**config.mk**
```make
export PLATFORM = ihp-sg13g2
export DESIGN_NAME = instr_sequencer
export DESIGN_NICKNAME = d
export VERILOG_FILES = /design/src/rtl/instr_sequencer.sv
export SDC_FILE = /design/constraint.sdc
export NUM_CORES = 1
export LEC_CHECK = 0
export CORE_MARGIN = 35
export CORE_UTILIZATION = 40
export DETAILED_ROUTE_END_ITERATION = 10
export DONT_BUFFER_PORTS = 1
export GPL_TIMING_DRIVEN = 0
export PLACE_DENSITY = 0.65
export SYNTH_ARGS = -nofsm -noshare
export SYNTH_HDL_FRONTEND = slang
export SYNTH_SLANG_ARGS = --single-unit
```
**constraint.sdc**
```tcl
create_clock -name clk -period 1 [get_ports clk]
set_input_delay 0 -clock clk [delete_from_list [all_inputs] [get_ports clk]]
set_output_delay 0 -clock clk [all_outputs]
set_load 0.05 [all_outputs]
```
**src/rtl/instr_sequencer.sv**
```systemverilog
// Instruction sequencer: buffers the program byte stream in a small FIFO and
// keeps the instruction register and step counter that the decoder follows.
module instr_sequencer (
    input  logic       clk,
    input  logic       reset_n,
    input  logic       in_valid,
    input  logic [7:0] in_data,
    output logic       in_ready,
    input  logic       rIR_enable,
    input  logic       counter_clear,
    input  logic       done,
    input  logic       data_in_select,
    output logic [7:0] rIR_data,
    output logic [1:0] counter,
    output logic [7:0] data_in,
    output logic       stall,
    output logic       illegal,
    output logic [7:0] instr_count
);

    logic [7:0] mem_q [4];
    logic [7:0] mem_d [4];
    logic [1:0] wr_ptr_q, wr_ptr_d;
    logic [1:0] rd_ptr_q, rd_ptr_d;
    logic [2:0] count_q, count_d;
    logic [7:0] ir_q, ir_d;
    logic [1:0] counter_q, counter_d;
    logic       illegal_q, illegal_d;
    logic [7:0] instr_count_q, instr_count_d;

    logic       fifo_empty;
    logic       fifo_full;
    logic       push;
    logic       pop;
    logic       fetch;
    logic       imm;
    logic       recover;
    logic [7:0] head;

    assign fifo_empty  = (count_q == 3'd0);
    assign fifo_full   = (count_q == 3'd4);
    assign in_ready    = !fifo_full;
    assign push        = in_valid & in_ready;
    assign head        = mem_q[rd_ptr_q];
    assign data_in     = fifo_empty ? 8'h00 : head;
    assign stall       = data_in_select & fifo_empty;
    assign fetch       = rIR_enable & counter_clear & !stall;
    assign imm         = data_in_select & !fifo_empty;
    // Fetch wins over an immediate request so a byte is never popped twice.
    assign pop         = fetch ? !fifo_empty : imm;
    assign recover     = !stall && !counter_clear && (counter_q == 2'd3);

    assign rIR_data    = ir_q;
    assign counter     = counter_q;
    assign illegal     = illegal_q;
    assign instr_count = instr_count_q;

    always_comb begin
        mem_d    = mem_q;
        wr_ptr_d = wr_ptr_q;
        rd_ptr_d = rd_ptr_q;
        count_d  = count_q;
        if (push) begin
            mem_d[wr_ptr_q] = in_data;
            wr_ptr_d        = wr_ptr_q + 2'd1;
        end
        if (pop) begin
            rd_ptr_d = rd_ptr_q + 2'd1;
        end
        case ({push, pop})
            2'b10:   count_d = count_q + 3'd1;
            2'b01:   count_d = count_q - 3'd1;
            default: count_d = count_q;
        endcase
    end

    always_comb begin
        ir_d          = ir_q;
        counter_d     = counter_q;
        illegal_d     = 1'b0;
        instr_count_d = instr_count_q;
        if (fetch) begin
            ir_d = fifo_empty ? 8'h00 : head;
        end else if (recover) begin
            ir_d = 8'h00;
        end
        if (stall) begin
            counter_d = counter_q;
        end else if (counter_clear) begin
            counter_d = 2'd0;
        end else if (counter_q == 2'd3) begin
            counter_d = 2'd0;
            illegal_d = 1'b1;
        end else begin
            counter_d = counter_q + 2'd1;
        end
        if (done && !stall && (instr_count_q != 8'hFF)) begin
            instr_count_d = instr_count_q + 8'd1;
        end
    end

    always_ff @(posedge clk or negedge reset_n) begin
        if (!reset_n) begin
            for (int i = 0; i < 4; i++) mem_q[i] <= 8'h00;
            wr_ptr_q      <= 2'd0;
            rd_ptr_q      <= 2'd0;
            count_q       <= 3'd0;
            ir_q          <= 8'h00;
            counter_q     <= 2'd0;
            illegal_q     <= 1'b0;
            instr_count_q <= 8'h00;
        end else begin
            mem_q         <= mem_d;
            wr_ptr_q      <= wr_ptr_d;
            rd_ptr_q      <= rd_ptr_d;
            count_q       <= count_d;
            ir_q          <= ir_d;
            counter_q     <= counter_d;
            illegal_q     <= illegal_d;
            instr_count_q <= instr_count_d;
        end
    end

endmodule

```
==> impl_table.tex, run 1 <==
\begin{tabular}{lr}
\hline
Metric & Value \\
\hline
\multicolumn{2}{l}{\textbf{Timing}} \\
Fmax & 0.901 GHz \\
Final number of setup-violating endpoints & 18 \\
Final clock skew & 0.00488 ns \\
Final total negative setup slack & -0.839 ns \\
Number of max-fanout violations in the final report & 1 \\
Final critical-path setup slack & -0.110 ns \\
Hold slack & -0.225 ns \\
Normalized max-slew margin & 89.3\% \\
Slew at the pin closest to its max-slew limit & 0.268 ns \\
Final critical-path share of the clock period & 111\% \\
Unrepaired setup endpoints after global routing & yes \\
Pins Over Slew Limit & 0 \\
Post-route minimum period & 1.11 ns \\
Count of endpoints failing hold in the final timing report & 58 \\
\multicolumn{2}{l}{\textbf{Clocking}} \\
Clock-pin slew reported for the worst setup and hold paths after clock tree synthesis & 0.03 ns \\
Max clock buf depth & 2 \\
Clock insertion delay at the later pin of the skew report & 0.33 ns \\
CTS tree & done \\
Level count of the clock H-tree & 4 \\
Clk root buf & sg13g2\_buf\_4 \\
Total CTS buffers & 17 \\
Number of sinks handled by clock tree synthesis & 58 \\
\multicolumn{2}{l}{\textbf{Place}} \\
Routability congestion estimate from global placement & 0.505 \\
Minimum setup slack after placement & -0.349 ns \\
Post-detail-place hpwl & 6.26 mm \\
IO Port Bufs & 0 \\
Total placed cells including tap cells & 227 \\
\multicolumn{2}{l}{\textbf{Floorplanning}} \\
Die height & 181 µm \\
X dimension of the die & 181 µm \\
Die outline area & 32800 µm² \\
Effective utilization at floorplan & 42.1\% \\
Top-level port count & 44 \\
Std-Cell Rows & 28 \\
Taps Inserted & 0 \\
Core Region & 11700 µm² \\
\multicolumn{2}{l}{\textbf{Drt}} \\
DR vias/cell & 6.03 \\
DRT Wirelength & 8.90 mm \\
Via count & 1768 \\
Iteration count of the initial detailed-routing pass & 4 \\
Wirelength per Cell & 30.4 µm \\
Antenna viol nets, final & 0 \\
Remaining routing DRC violations & 0 \\
Iteration-0 DRC Markers & 80 \\
\multicolumn{2}{l}{\textbf{Layout}} \\
Total Nets Final & 296 \\
Area taken by multi-input logic gates & 1960 µm² \\
Top library cells by usage in the layout, fill and taps aside & sg13g2\_dfrbpq\_1 (44), sg13g2\_mux2\_1 (39), sg13g2\_buf\_1 (33) \\
Sequential cell area in the final layout & 2870 µm² \\
Fraction of layout instances using a drive strength above 1 & 20.8\% \\
N\_diodes & 0 \\
Synth-to-layout area growth & 22.4\% \\
Fill count & 639 \\
Final cell count without fillers & 293 \\
Most common cell after layout, fill and taps aside & sg13g2\_dfrbpq\_1 \\
\multicolumn{2}{l}{\textbf{Pwr}} \\
Worst IR Drop VDD & 13.3 mV \\
Leakage power & 401 nW \\
Sequential fraction of design power & 51.3\% \\
Fraction of power spent switching nets & 29.5\% \\
Internal portion of total power & 7.82 mW \\
Switch Pwr & 3.27 mW \\
Clock power frac & 18.0\% \\
Overall power consumption & 11.1 mW \\
Fraction of power consumed by combinational cells & 30.7\% \\
Power per cell area & 1830 nW/µm² \\
\multicolumn{2}{l}{\textbf{Setup path}} \\
Startpoint class of the critical path & register \\
Cells along the critical path & buf\_8 -> mux4\_1 -> nor2b\_2 \\
CP Data Arrival Time & 1.11 ns \\
Kind of end point of the critical path & primary output \\
Slowest cell on crit path & sg13g2\_nor2b\_2 \\
Critical path's largest stage delay & 0.27 ns \\
Crit path required time & 1.00 ns \\
Crit Path Max Fanout & 7 \\
Worst reg2reg path depth & 6 \\
Setup CP Type & reg -> out \\
\multicolumn{2}{l}{\textbf{Logic synthesis}} \\
Mean area per synthesized cell & 22.4 µm² \\
Share of the synthesized area in the top cell type & 57.4\% \\
Post-synthesis register bit count & 58 \\
Syn Std Cell Area & 4950 µm² \\
Syn nets & 236 \\
Ys Warns & 1 \\
Instance count of the mapped netlist & 221 \\
Distinct cells, synth & 28 \\
Ranking of synthesized cells by area & sg13g2\_dfrbpq\_1 (57\%), sg13g2\_mux2\_1 (14\%), sg13g2\_mux4\_1 (6.2\%) \\
Cell type with the highest aggregate area in the netlist & sg13g2\_dfrbpq\_1 \\
Seq/Total Area, Yosys & 57.4\% \\
\multicolumn{2}{l}{\textbf{Global routing}} \\
Number of antenna violations at the first check in global routing & 0 \\
Vias in the first global route & 1883 \\
Global-route wire length before repair & 13.4 mm \\
Pin count of the biggest net entering global routing & 59 \\
Total gr overflow & 0 \\
All-Layer GR Usage & 3.73\% \\
\multicolumn{2}{l}{\textbf{Status}} \\
Result of the run & finished with violations \\
Failing checks & negative hold slack, max-fanout violations, negative setup slack \\
\multicolumn{2}{l}{\textbf{Hold path}} \\
Path type of the worst min-delay path & in -> async \\
\multicolumn{2}{l}{\textbf{Job}} \\
Count of max-cap constraint violations & 0 \\
\hline
\end{tabular}
power by group through the flow:
stage	logic, mW	registers, mW	clock network (mW)
finish	3.41	5.69	2.00
global route	3.64	5.81	2.14
CTS	3.35	5.72	2.03
detailed placement	2.82	5.68	0
global placement	2.73	5.65	0
floorplan	2.40	5.46	0
repair_timing:
item | CTS | global route
pin swaps | 7 | 6
resized for setup | 39 | 4
endpoints found under the setup margin | 61 | 50
endpoints found under the hold margin | 111 | 65
setup buffers | 16 | 9
hold buffers | 13 | 1
final timing paths:
kind                             endpoint  slack (ns)   startpoint
max                            data_in[5]       -0.11  rd_ptr_q[0]
min                           rIR_data[7]       -0.23      reset_n
max reg2reg                      mem_q[3]       -0.01   count_q[2]
min reg2reg                   wr_ptr_q[1]        0.31  wr_ptr_q[1]
max in group asynchronous  instr_count[2]        1.19      reset_n
min in group clk                mem_q[27]        0.05     in_valid
flip-flops by register name (all words and copies together), names as in the netlist:
| register | count |
|---|---|
| count_q | 3 |
| instr_count | 8 |
| mem_q | 32 |
| counter | 2 |
| rd_ptr_q | 2 |
| illegal | 1 |
| wr_ptr_q | 2 |
| rIR_data | 8 |
area by class of cell:
| type | count | area share, % |
|---|---|---|
| flip-flops and latches | 58 | 47.3 |
| plain buffers | 8 | 2.61 |
| clock inverters | 6 | 0.539 |
| clock buffers | 25 | 7.43 |
| inverters | 12 | 1.11 |
| multi-input cells | 140 | 32.4 |
| repair buffers | 44 | 8.60 |
per-layer routing:
layer | track usage, % | wire length [µm]
Metal5 | 0 | 0
Metal4 | 0 | 194
Metal3 | 6.16 | 4090
Metal2 | 9.06 | 4610
synth_stat cells:
| cell | count |
|---|---|
| sg13g2_buf_4 | 3 |
| sg13g2_a21oi_2 | 2 |
| sg13g2_nor3_1 | 5 |
| sg13g2_nor2_1 | 3 |
| sg13g2_and3_1 | 1 |
| sg13g2_a21o_1 | 2 |
| sg13g2_o21ai_1 | 15 |
| sg13g2_and4_1 | 4 |
| sg13g2_mux2_1 | 39 |
| sg13g2_buf_2 | 5 |
| sg13g2_inv_1 | 12 |
| sg13g2_nand2_1 | 22 |
| sg13g2_nor2b_1 | 11 |
| sg13g2_nand3_1 | 7 |
| sg13g2_xor2_1 | 2 |
| sg13g2_xnor2_1 | 5 |
| sg13g2_a21oi_1 | 3 |
| sg13g2_buf_1 | 2 |
| sg13g2_or3_1 | 1 |
| sg13g2_dfrbpq_1 | 58 |
| sg13g2_nor3_2 | 1 |
| sg13g2_buf_8 | 1 |
| sg13g2_or2_1 | 1 |
| sg13g2_and2_1 | 2 |
| sg13g2_nor2b_2 | 1 |
| sg13g2_mux4_1 | 8 |
| sg13g2_nand2b_1 | 2 |
| sg13g2_nand4_1 | 3 |
metrics by stage:
step,area (µm²),util [%]
5_1_grt,6050,51.6
4_1_cts,5980,51.0
6_report,6050,51.6
3_5_place_dp,5010,42.7
3_3_place_gp,4960,42.3
2_1_floorplan,4960,-
worst max-delay path: cells and delay by family, from the launching register on:
family	cells	cell delay, ns
muxes	1	0.21
and+or+nand+nor	1	0.27
DFF	1	0.20
buffers and inverters	1	0.09
logic make-up (layout without fill, tap and decap cells):
group | Yosys count | in the layout | synth area share [%]
simple gates | 64 | 64 | 11.7
flops | 58 | 58 | 57.4
mux | 47 | 47 | 20.5
buf+inv | 23 | 95 | 3.89
compound gates | 22 | 22 | 4.40
xor+xnor | 7 | 7 | 2.05
(Power assumes the default switching activity.)
==> inputs of run 2 (changes only) <==
--- a/config.mk
+++ b/config.mk
@@ -10,7 +10,7 @@
 export DETAILED_ROUTE_END_ITERATION = 10
 export DONT_BUFFER_PORTS = 1
 export GPL_TIMING_DRIVEN = 0
-export PLACE_DENSITY = 0.65
+export PLACE_DENSITY = 0.62
 export SYNTH_ARGS = -nofsm -noshare
 export SYNTH_HDL_FRONTEND = slang
 export SYNTH_SLANG_ARGS = --single-unit
==> constraint.sdc (replaced) <==
create_clock -name clk -period 1.05 [get_ports clk]
set_input_delay 0 -clock clk [delete_from_list [all_inputs] [get_ports clk]]
set_output_delay 0 -clock clk [all_outputs]
set_load 0.05 [all_outputs]
==> run 2 against run 1 <==
Net effect: the run ends with max-fanout violations, negative setup slack unresolved; combinational power shrank 5%; routed wire length is essentially flat; core utilization shrank 0.68 points; cell count shrank 5.8%; non-clock buffer count shrank 9; sequential share of layout area grew 0.51 points; global-route usage is essentially flat; critical path depth is the same; hold slack gained 0.24 ns; sequential cell count is the same; first-iteration DRC count grew 23%; register-to-register slack lost 0.09 ns.
==> impl_table.tex, run 2 (synthesis gave the netlist of run 1 again) <==
\begin{tabular}{lr}
\hline
Metric & Value \\
\hline
\multicolumn{2}{l}{\textbf{Status}} \\
Result of the run & finished with violations \\
Failing checks & max-fanout violations, negative setup slack \\
\multicolumn{2}{l}{\textbf{Layout}} \\
Biggest register & mem\_q \\
N\_diodes & 0 \\
Total Nets Final & 287 \\
Most common cell after layout, fill and taps aside & sg13g2\_dfrbpq\_1 \\
Final instance area & 5970 µm² \\
Area taken by multi-input logic gates & 1950 µm² \\
Number of flip-flops under the largest register name & 32 \\
Fraction of layout instances using a drive strength above 1 & 19.9\% \\
Synth-to-layout area growth & 20.8\% \\
Fill count & 634 \\
Sequential cell area in the final layout & 2860 µm² \\
Top library cells by usage in the layout, fill and taps aside & sg13g2\_dfrbpq\_1 (48), sg13g2\_mux2\_1 (39), sg13g2\_buf\_8 (25) \\
\multicolumn{2}{l}{\textbf{Setup path}} \\
Critical Path Most Common Cell & sg13g2\_and4\_1 \\
Cells along the critical path & and4\_1 -> and4\_1 -> mux2\_1 \\
R2R Setup Slk & -0.1 ns \\
Family of cells with the greatest summed delay on the critical path & simple AND/OR/NAND/NOR gates \\
Worst path buffer plus inverter count & 0 \\
Startpoint class of the critical path & register \\
Critical path's largest stage delay & 0.39 ns \\
Crit path required time & 1.26 ns \\
Kind of end point of the critical path & register \\
Setup CP Type & reg -> reg \\
Crit Path Max Fanout & 6 \\
Slowest cell on crit path & sg13g2\_dfrbpq\_1 \\
CP Data Arrival Time & 1.36 ns \\
\multicolumn{2}{l}{\textbf{Global routing}} \\
Total gr overflow & 0 \\
All-Layer GR Usage & 3.77\% \\
Number of antenna violations at the first check in global routing & 0 \\
Vias in the first global route & 1888 \\
Global-route wire length before repair & 13.5 mm \\
Pin count of the biggest net entering global routing & 59 \\
\multicolumn{2}{l}{\textbf{Drt}} \\
Metal3 wire len & 4.14 mm \\
Via count & 1753 \\
Remaining routing DRC violations & 0 \\
Antenna viol nets, final & 0 \\
DRT Metal2 WL & 4.69 mm \\
DR vias/cell & 6.35 \\
Wirelength per Cell & 32.2 µm \\
Routed wl Metal4 & 67 µm \\
Iteration count of the initial detailed-routing pass & 4 \\
Iteration-0 DRC Markers & 98 \\
DRT Wirelength & 8.89 mm \\
\multicolumn{2}{l}{\textbf{Clocking}} \\
Level count of the clock H-tree & 4 \\
Clock-pin slew reported for the worst setup and hold paths after clock tree synthesis & 0.03 ns \\
CTS tree & done \\
Total CTS buffers & 17 \\
Clk root buf & sg13g2\_buf\_4 \\
Clock insertion delay at the later pin of the skew report & 0.33 ns \\
Max clock buf depth & 2 \\
Number of sinks handled by clock tree synthesis & 58 \\
\multicolumn{2}{l}{\textbf{Floorplanning}} \\
Core Region & 11700 µm² \\
X dimension of the die & 181 µm \\
Die outline area & 32800 µm² \\
Effective utilization at floorplan & 42.1\% \\
Die height & 181 µm \\
Taps Inserted & 0 \\
Std-Cell Rows & 28 \\
Top-level port count & 44 \\
\multicolumn{2}{l}{\textbf{Hold path}} \\
Path type of the worst min-delay path & in -> reg \\
\multicolumn{2}{l}{\textbf{Timing}} \\
Fmax & 0.870 GHz \\
Unrepaired setup endpoints after global routing & yes \\
Final critical-path share of the clock period & 109\% \\
Final critical-path setup slack & -0.0990 ns \\
Normalized max-slew margin & 86.8\% \\
Slew at the pin closest to its max-slew limit & 0.330 ns \\
Pins Over Slew Limit & 0 \\
Final total negative setup slack & -1.34 ns \\
Hold slack & 0.0117 ns \\
Count of endpoints failing hold in the final timing report & 0 \\
Post-route minimum period & 1.15 ns \\
Final clock skew & 0.00556 ns \\
Number of max-fanout violations in the final report & 2 \\
Final number of setup-violating endpoints & 42 \\
\multicolumn{2}{l}{\textbf{Place}} \\
IO Port Bufs & 0 \\
Placement-stage cell area & 4990 µm² \\
Routability congestion estimate from global placement & 0.500 \\
Post-detail-place hpwl & 6.19 mm \\
\multicolumn{2}{l}{\textbf{Pwr}} \\
Power per cell area & 1750 nW/µm² \\
Worst IR Drop VDD & 16.9 mV \\
Leakage power & 408 nW \\
Overall power consumption & 10.4 mW \\
\multicolumn{2}{l}{\textbf{Job}} \\
Count of max-cap constraint violations & 0 \\
\hline
\end{tabular}
-- run 2: final timing paths --
check                          startpoint              to  cells past startpoint
setup / recovery           instr_count[1]  instr_count[6]                      3
hold / removal                   in_valid      count_q[1]                      4
setup reg to reg           instr_count[1]  instr_count[6]                      3
hold reg to reg               wr_ptr_q[1]     wr_ptr_q[1]                      1
max in group asynchronous         reset_n       mem_q[22]                      2
min in group asynchronous         reset_n       mem_q[15]                      2
-- run 2: power breakdown --
group	switching [mW]	internal, mW	total, mW
logic	1.49	1.76	3.24
clock network	0.642	1.16	1.80
registers	0.962	4.43	5.39
-- run 2: final cells by class --
type	count	area share, %
repair buffers	35	9.05
clock buffers	17	6.56
clock inverters	6	0.547
flip-flops and latches	58	47.9
multi-input cells	140	32.6
inverters	12	1.09
plain buffers	8	2.34
-- run 2: per-stage QoR --
step,utilization (%),instances,setup WS [ns]
2_1_floorplan,-,221,0.0137
3_3_place_gp,42.1,221,-0.0906
3_5_place_dp,42.5,227,-0.316
4_1_cts,50.1,270,-0.0908
5_1_grt,50.9,276,-0.155
6_report,50.9,276,-0.0990
-- run 2: metal layers --
metal	part of all wire, %	vias to the layer above	GRT usage (%)
Metal1	-	933	-
Metal2	53	812	8.96
Metal3	47	8	6.36
Metal5	0	-	0
Metal4	0.75	0	0
-- run 2: tightest hold or removal path, delay by kind of cell --
| family | cells | cell delay (ns) |
|---|---|---|
| buf+inv | 1 | 0.07 |
| simple gates | 3 | 0.23 |
-- run 2: what timing repair did --
item                                    4_1_cts  5_1_grt
endpoints found under the hold margin       108       58
pin swaps                                     1        1
gates cloned                                  0        0
endpoints found under the setup margin       60       56
hold buffers                                 13        2
setup buffers                                10        4
gates resized for setup                      39        3
==> inputs of run 3 (changes only) <==
--- a/config.mk
+++ b/config.mk
@@ -11,6 +11,7 @@
 export DONT_BUFFER_PORTS = 1
 export GPL_TIMING_DRIVEN = 0
 export PLACE_DENSITY = 0.62
+export SKIP_CTS_REPAIR_TIMING = 1
 export SYNTH_ARGS = -nofsm -noshare
 export SYNTH_HDL_FRONTEND = slang
 export SYNTH_SLANG_ARGS = --single-unit
==> run 3 against run 2 <==
Net effect: the run still ends with max-fanout violations, negative setup slack unresolved; non-clock buffer count stayed put; total power increased by 0.47%; clock skew is 0.0014 ns lower; highest routed layer unchanged; routed wire length is 1.6% lower; via count fell by 0.80%; largest cell class unchanged; final area up 0.91%; combinational power grew 2%; global-route usage is 0.15 points lower; largest power group unchanged; critical endpoint is now data_in[4]; worst setup slack improved by 0.0016 ns; register-to-register slack improved by 0.02 ns.
==> impl_table.tex, run 3 (synthesis gave the netlist of run 1 again) <==
\begin{tabular}{lr}
\hline
Metric & Value \\
\hline
\multicolumn{2}{l}{\textbf{Timing}} \\
Final total negative setup slack & -1.47 ns \\
Count of endpoints failing hold in the final timing report & 0 \\
Unrepaired setup endpoints after global routing & yes \\
Pins Over Slew Limit & 0 \\
Hold slack & 0.0144 ns \\
Post-route minimum period & 1.15 ns \\
Fmax & 0.872 GHz \\
Final number of setup-violating endpoints & 53 \\
Normalized max-slew margin & 87.7\% \\
Final clock skew & 0.00421 ns \\
Number of max-fanout violations in the final report & 2 \\
Slew at the pin closest to its max-slew limit & 0.310 ns \\
Final critical-path share of the clock period & 109\% \\
Final critical-path setup slack & -0.0974 ns \\
\multicolumn{2}{l}{\textbf{Floorplanning}} \\
Die height & 181 µm \\
Die outline area & 32800 µm² \\
X dimension of the die & 181 µm \\
Core Region & 11700 µm² \\
Std-Cell Rows & 28 \\
Taps Inserted & 0 \\
Top-level port count & 44 \\
Effective utilization at floorplan & 42.1\% \\
\multicolumn{2}{l}{\textbf{Setup path}} \\
Crit path required time & 1.05 ns \\
Worst path buffer plus inverter count & 1 \\
Kind of end point of the critical path & primary output \\
Family of cells with the greatest summed delay on the critical path & simple AND/OR/NAND/NOR gates \\
Crit Path Max Fanout & 8 \\
Startpoint class of the critical path & register \\
Cells along the critical path & buf\_16 -> mux4\_1 -> nor2b\_2 \\
R2R Setup Slk & -0.08 ns \\
Critical path's largest stage delay & 0.28 ns \\
CP Data Arrival Time & 1.15 ns \\
Slowest cell on crit path & sg13g2\_nor2b\_2 \\
Setup CP Type & reg -> out \\
\multicolumn{2}{l}{\textbf{Drt}} \\
Remaining routing DRC violations & 0 \\
Via count & 1739 \\
Iteration count of the initial detailed-routing pass & 4 \\
Antenna viol nets, final & 0 \\
DRT Wirelength & 8.75 mm \\
Iteration-0 DRC Markers & 89 \\
DR vias/cell & 6.30 \\
Wirelength per Cell & 31.7 µm \\
\multicolumn{2}{l}{\textbf{Global routing}} \\
Total gr overflow & 0 \\
All-Layer GR Usage & 3.62\% \\
Vias in the first global route & 1769 \\
Global-route wire length before repair & 12.9 mm \\
Pin count of the biggest net entering global routing & 59 \\
Number of antenna violations at the first check in global routing & 0 \\
\multicolumn{2}{l}{\textbf{Layout}} \\
Fill count & 630 \\
N\_diodes & 0 \\
Biggest register & mem\_q \\
Top library cells by usage in the layout, fill and taps aside & sg13g2\_dfrbpq\_1 (48), sg13g2\_mux2\_1 (39), sg13g2\_buf\_8 (23) \\
Total Nets Final & 287 \\
Number of flip-flops under the largest register name & 32 \\
Synth-to-layout area growth & 21.9\% \\
Area taken by multi-input logic gates & 1950 µm² \\
Fraction of layout instances using a drive strength above 1 & 20.7\% \\
Sequential cell area in the final layout & 2860 µm² \\
Most common cell after layout, fill and taps aside & sg13g2\_dfrbpq\_1 \\
\multicolumn{2}{l}{\textbf{Pwr}} \\
Power per cell area & 1740 nW/µm² \\
Worst IR Drop VDD & 14.4 mV \\
Leakage power & 406 nW \\
\multicolumn{2}{l}{\textbf{Place}} \\
IO Port Bufs & 0 \\
Routability congestion estimate from global placement & 0.500 \\
Post-detail-place hpwl & 6.19 mm \\
\multicolumn{2}{l}{\textbf{Clocking}} \\
Level count of the clock H-tree & 4 \\
Max clock buf depth & 2 \\
CTS tree & done \\
Total CTS buffers & 17 \\
Number of sinks handled by clock tree synthesis & 58 \\
Clk root buf & sg13g2\_buf\_4 \\
Clock-pin slew reported for the worst setup and hold paths after clock tree synthesis & 0.03 ns \\
Clock insertion delay at the later pin of the skew report & 0.33 ns \\
\multicolumn{2}{l}{\textbf{Status}} \\
Failing checks & max-fanout violations, negative setup slack \\
Result of the run & finished with violations \\
\multicolumn{2}{l}{\textbf{Hold path}} \\
Path type of the worst min-delay path & in -> reg \\
\multicolumn{2}{l}{\textbf{Job}} \\
Count of max-cap constraint violations & 0 \\
\hline
\end{tabular}
## run 3: cell types whose count changed in the layout (fill, tap and decap cells not counted)
cell	before	now
sg13g2_nand2_1	22	21
sg13g2_buf_1	14	13
sg13g2_buf_16	2	4
sg13g2_nand2_2	0	1
sg13g2_buf_4	3	4
sg13g2_buf_8	25	23
## run 3: per-layer routing
metal / share of wire, % / up-vias / wire length (µm) / track usage, %
Metal1: - / 931 / - / -
Metal2: 54 / 804 / 4700 / 8.53
Metal3: 46 / 4 / 4050 / 6.18
Metal4: 0.080 / 0 / 7 / 0
Metal5: 0 / - / 0 / 0
## run 3: area by class of cell
type	count	area share [%]
multi-input cells	140	32.3
plain buffers	8	2.56
inverters	12	1.08
repair buffers	35	9.57
clock buffers	17	6.50
flip-flops and latches	58	47.4
clock inverters	6	0.542
## run 3: worst paths after layout
check,from,to,cells after the start
setup reg to reg,instr_count[1],instr_count[6],3
hold / removal,in_valid,count_q[1],4
setup / recovery,rd_ptr_q[0],data_in[4],3
max in group asynchronous,reset_n,mem_q[16],2
hold reg to reg,wr_ptr_q[1],wr_ptr_q[1],1
min in group asynchronous,reset_n,rIR_data[7],2
## run 3: worst register-to-register path, stage by stage, from the launching register on
cell             delay [ns]
sg13g2_dfrbpq_1        0.37
sg13g2_and4_1          0.27
sg13g2_and4_1          0.20
sg13g2_mux2_1          0.17
## run 3: stage by stage
stage	area [µm²]	total power, mW	worst slack (ns)	utilization [%]	instances
floorplan	4950	7.46	0.0137	-	221
global placement	4950	7.95	-0.0906	42.1	221
detailed placement	4990	8.06	-0.316	42.5	227
CTS	5410	9.87	-0.646	46.1	250
global route	6030	11.0	-0.166	51.4	276
finish	6030	10.5	-0.0974	51.4	276
## run 3: where the power goes
part / total [mW] / switching (mW) / internal (mW)
clock network: 1.79 / 0.632 / 1.16
registers: 5.40 / 0.966 / 4.43
logic: 3.30 / 1.48 / 1.82
total: 10.5 / 3.08 / 7.41
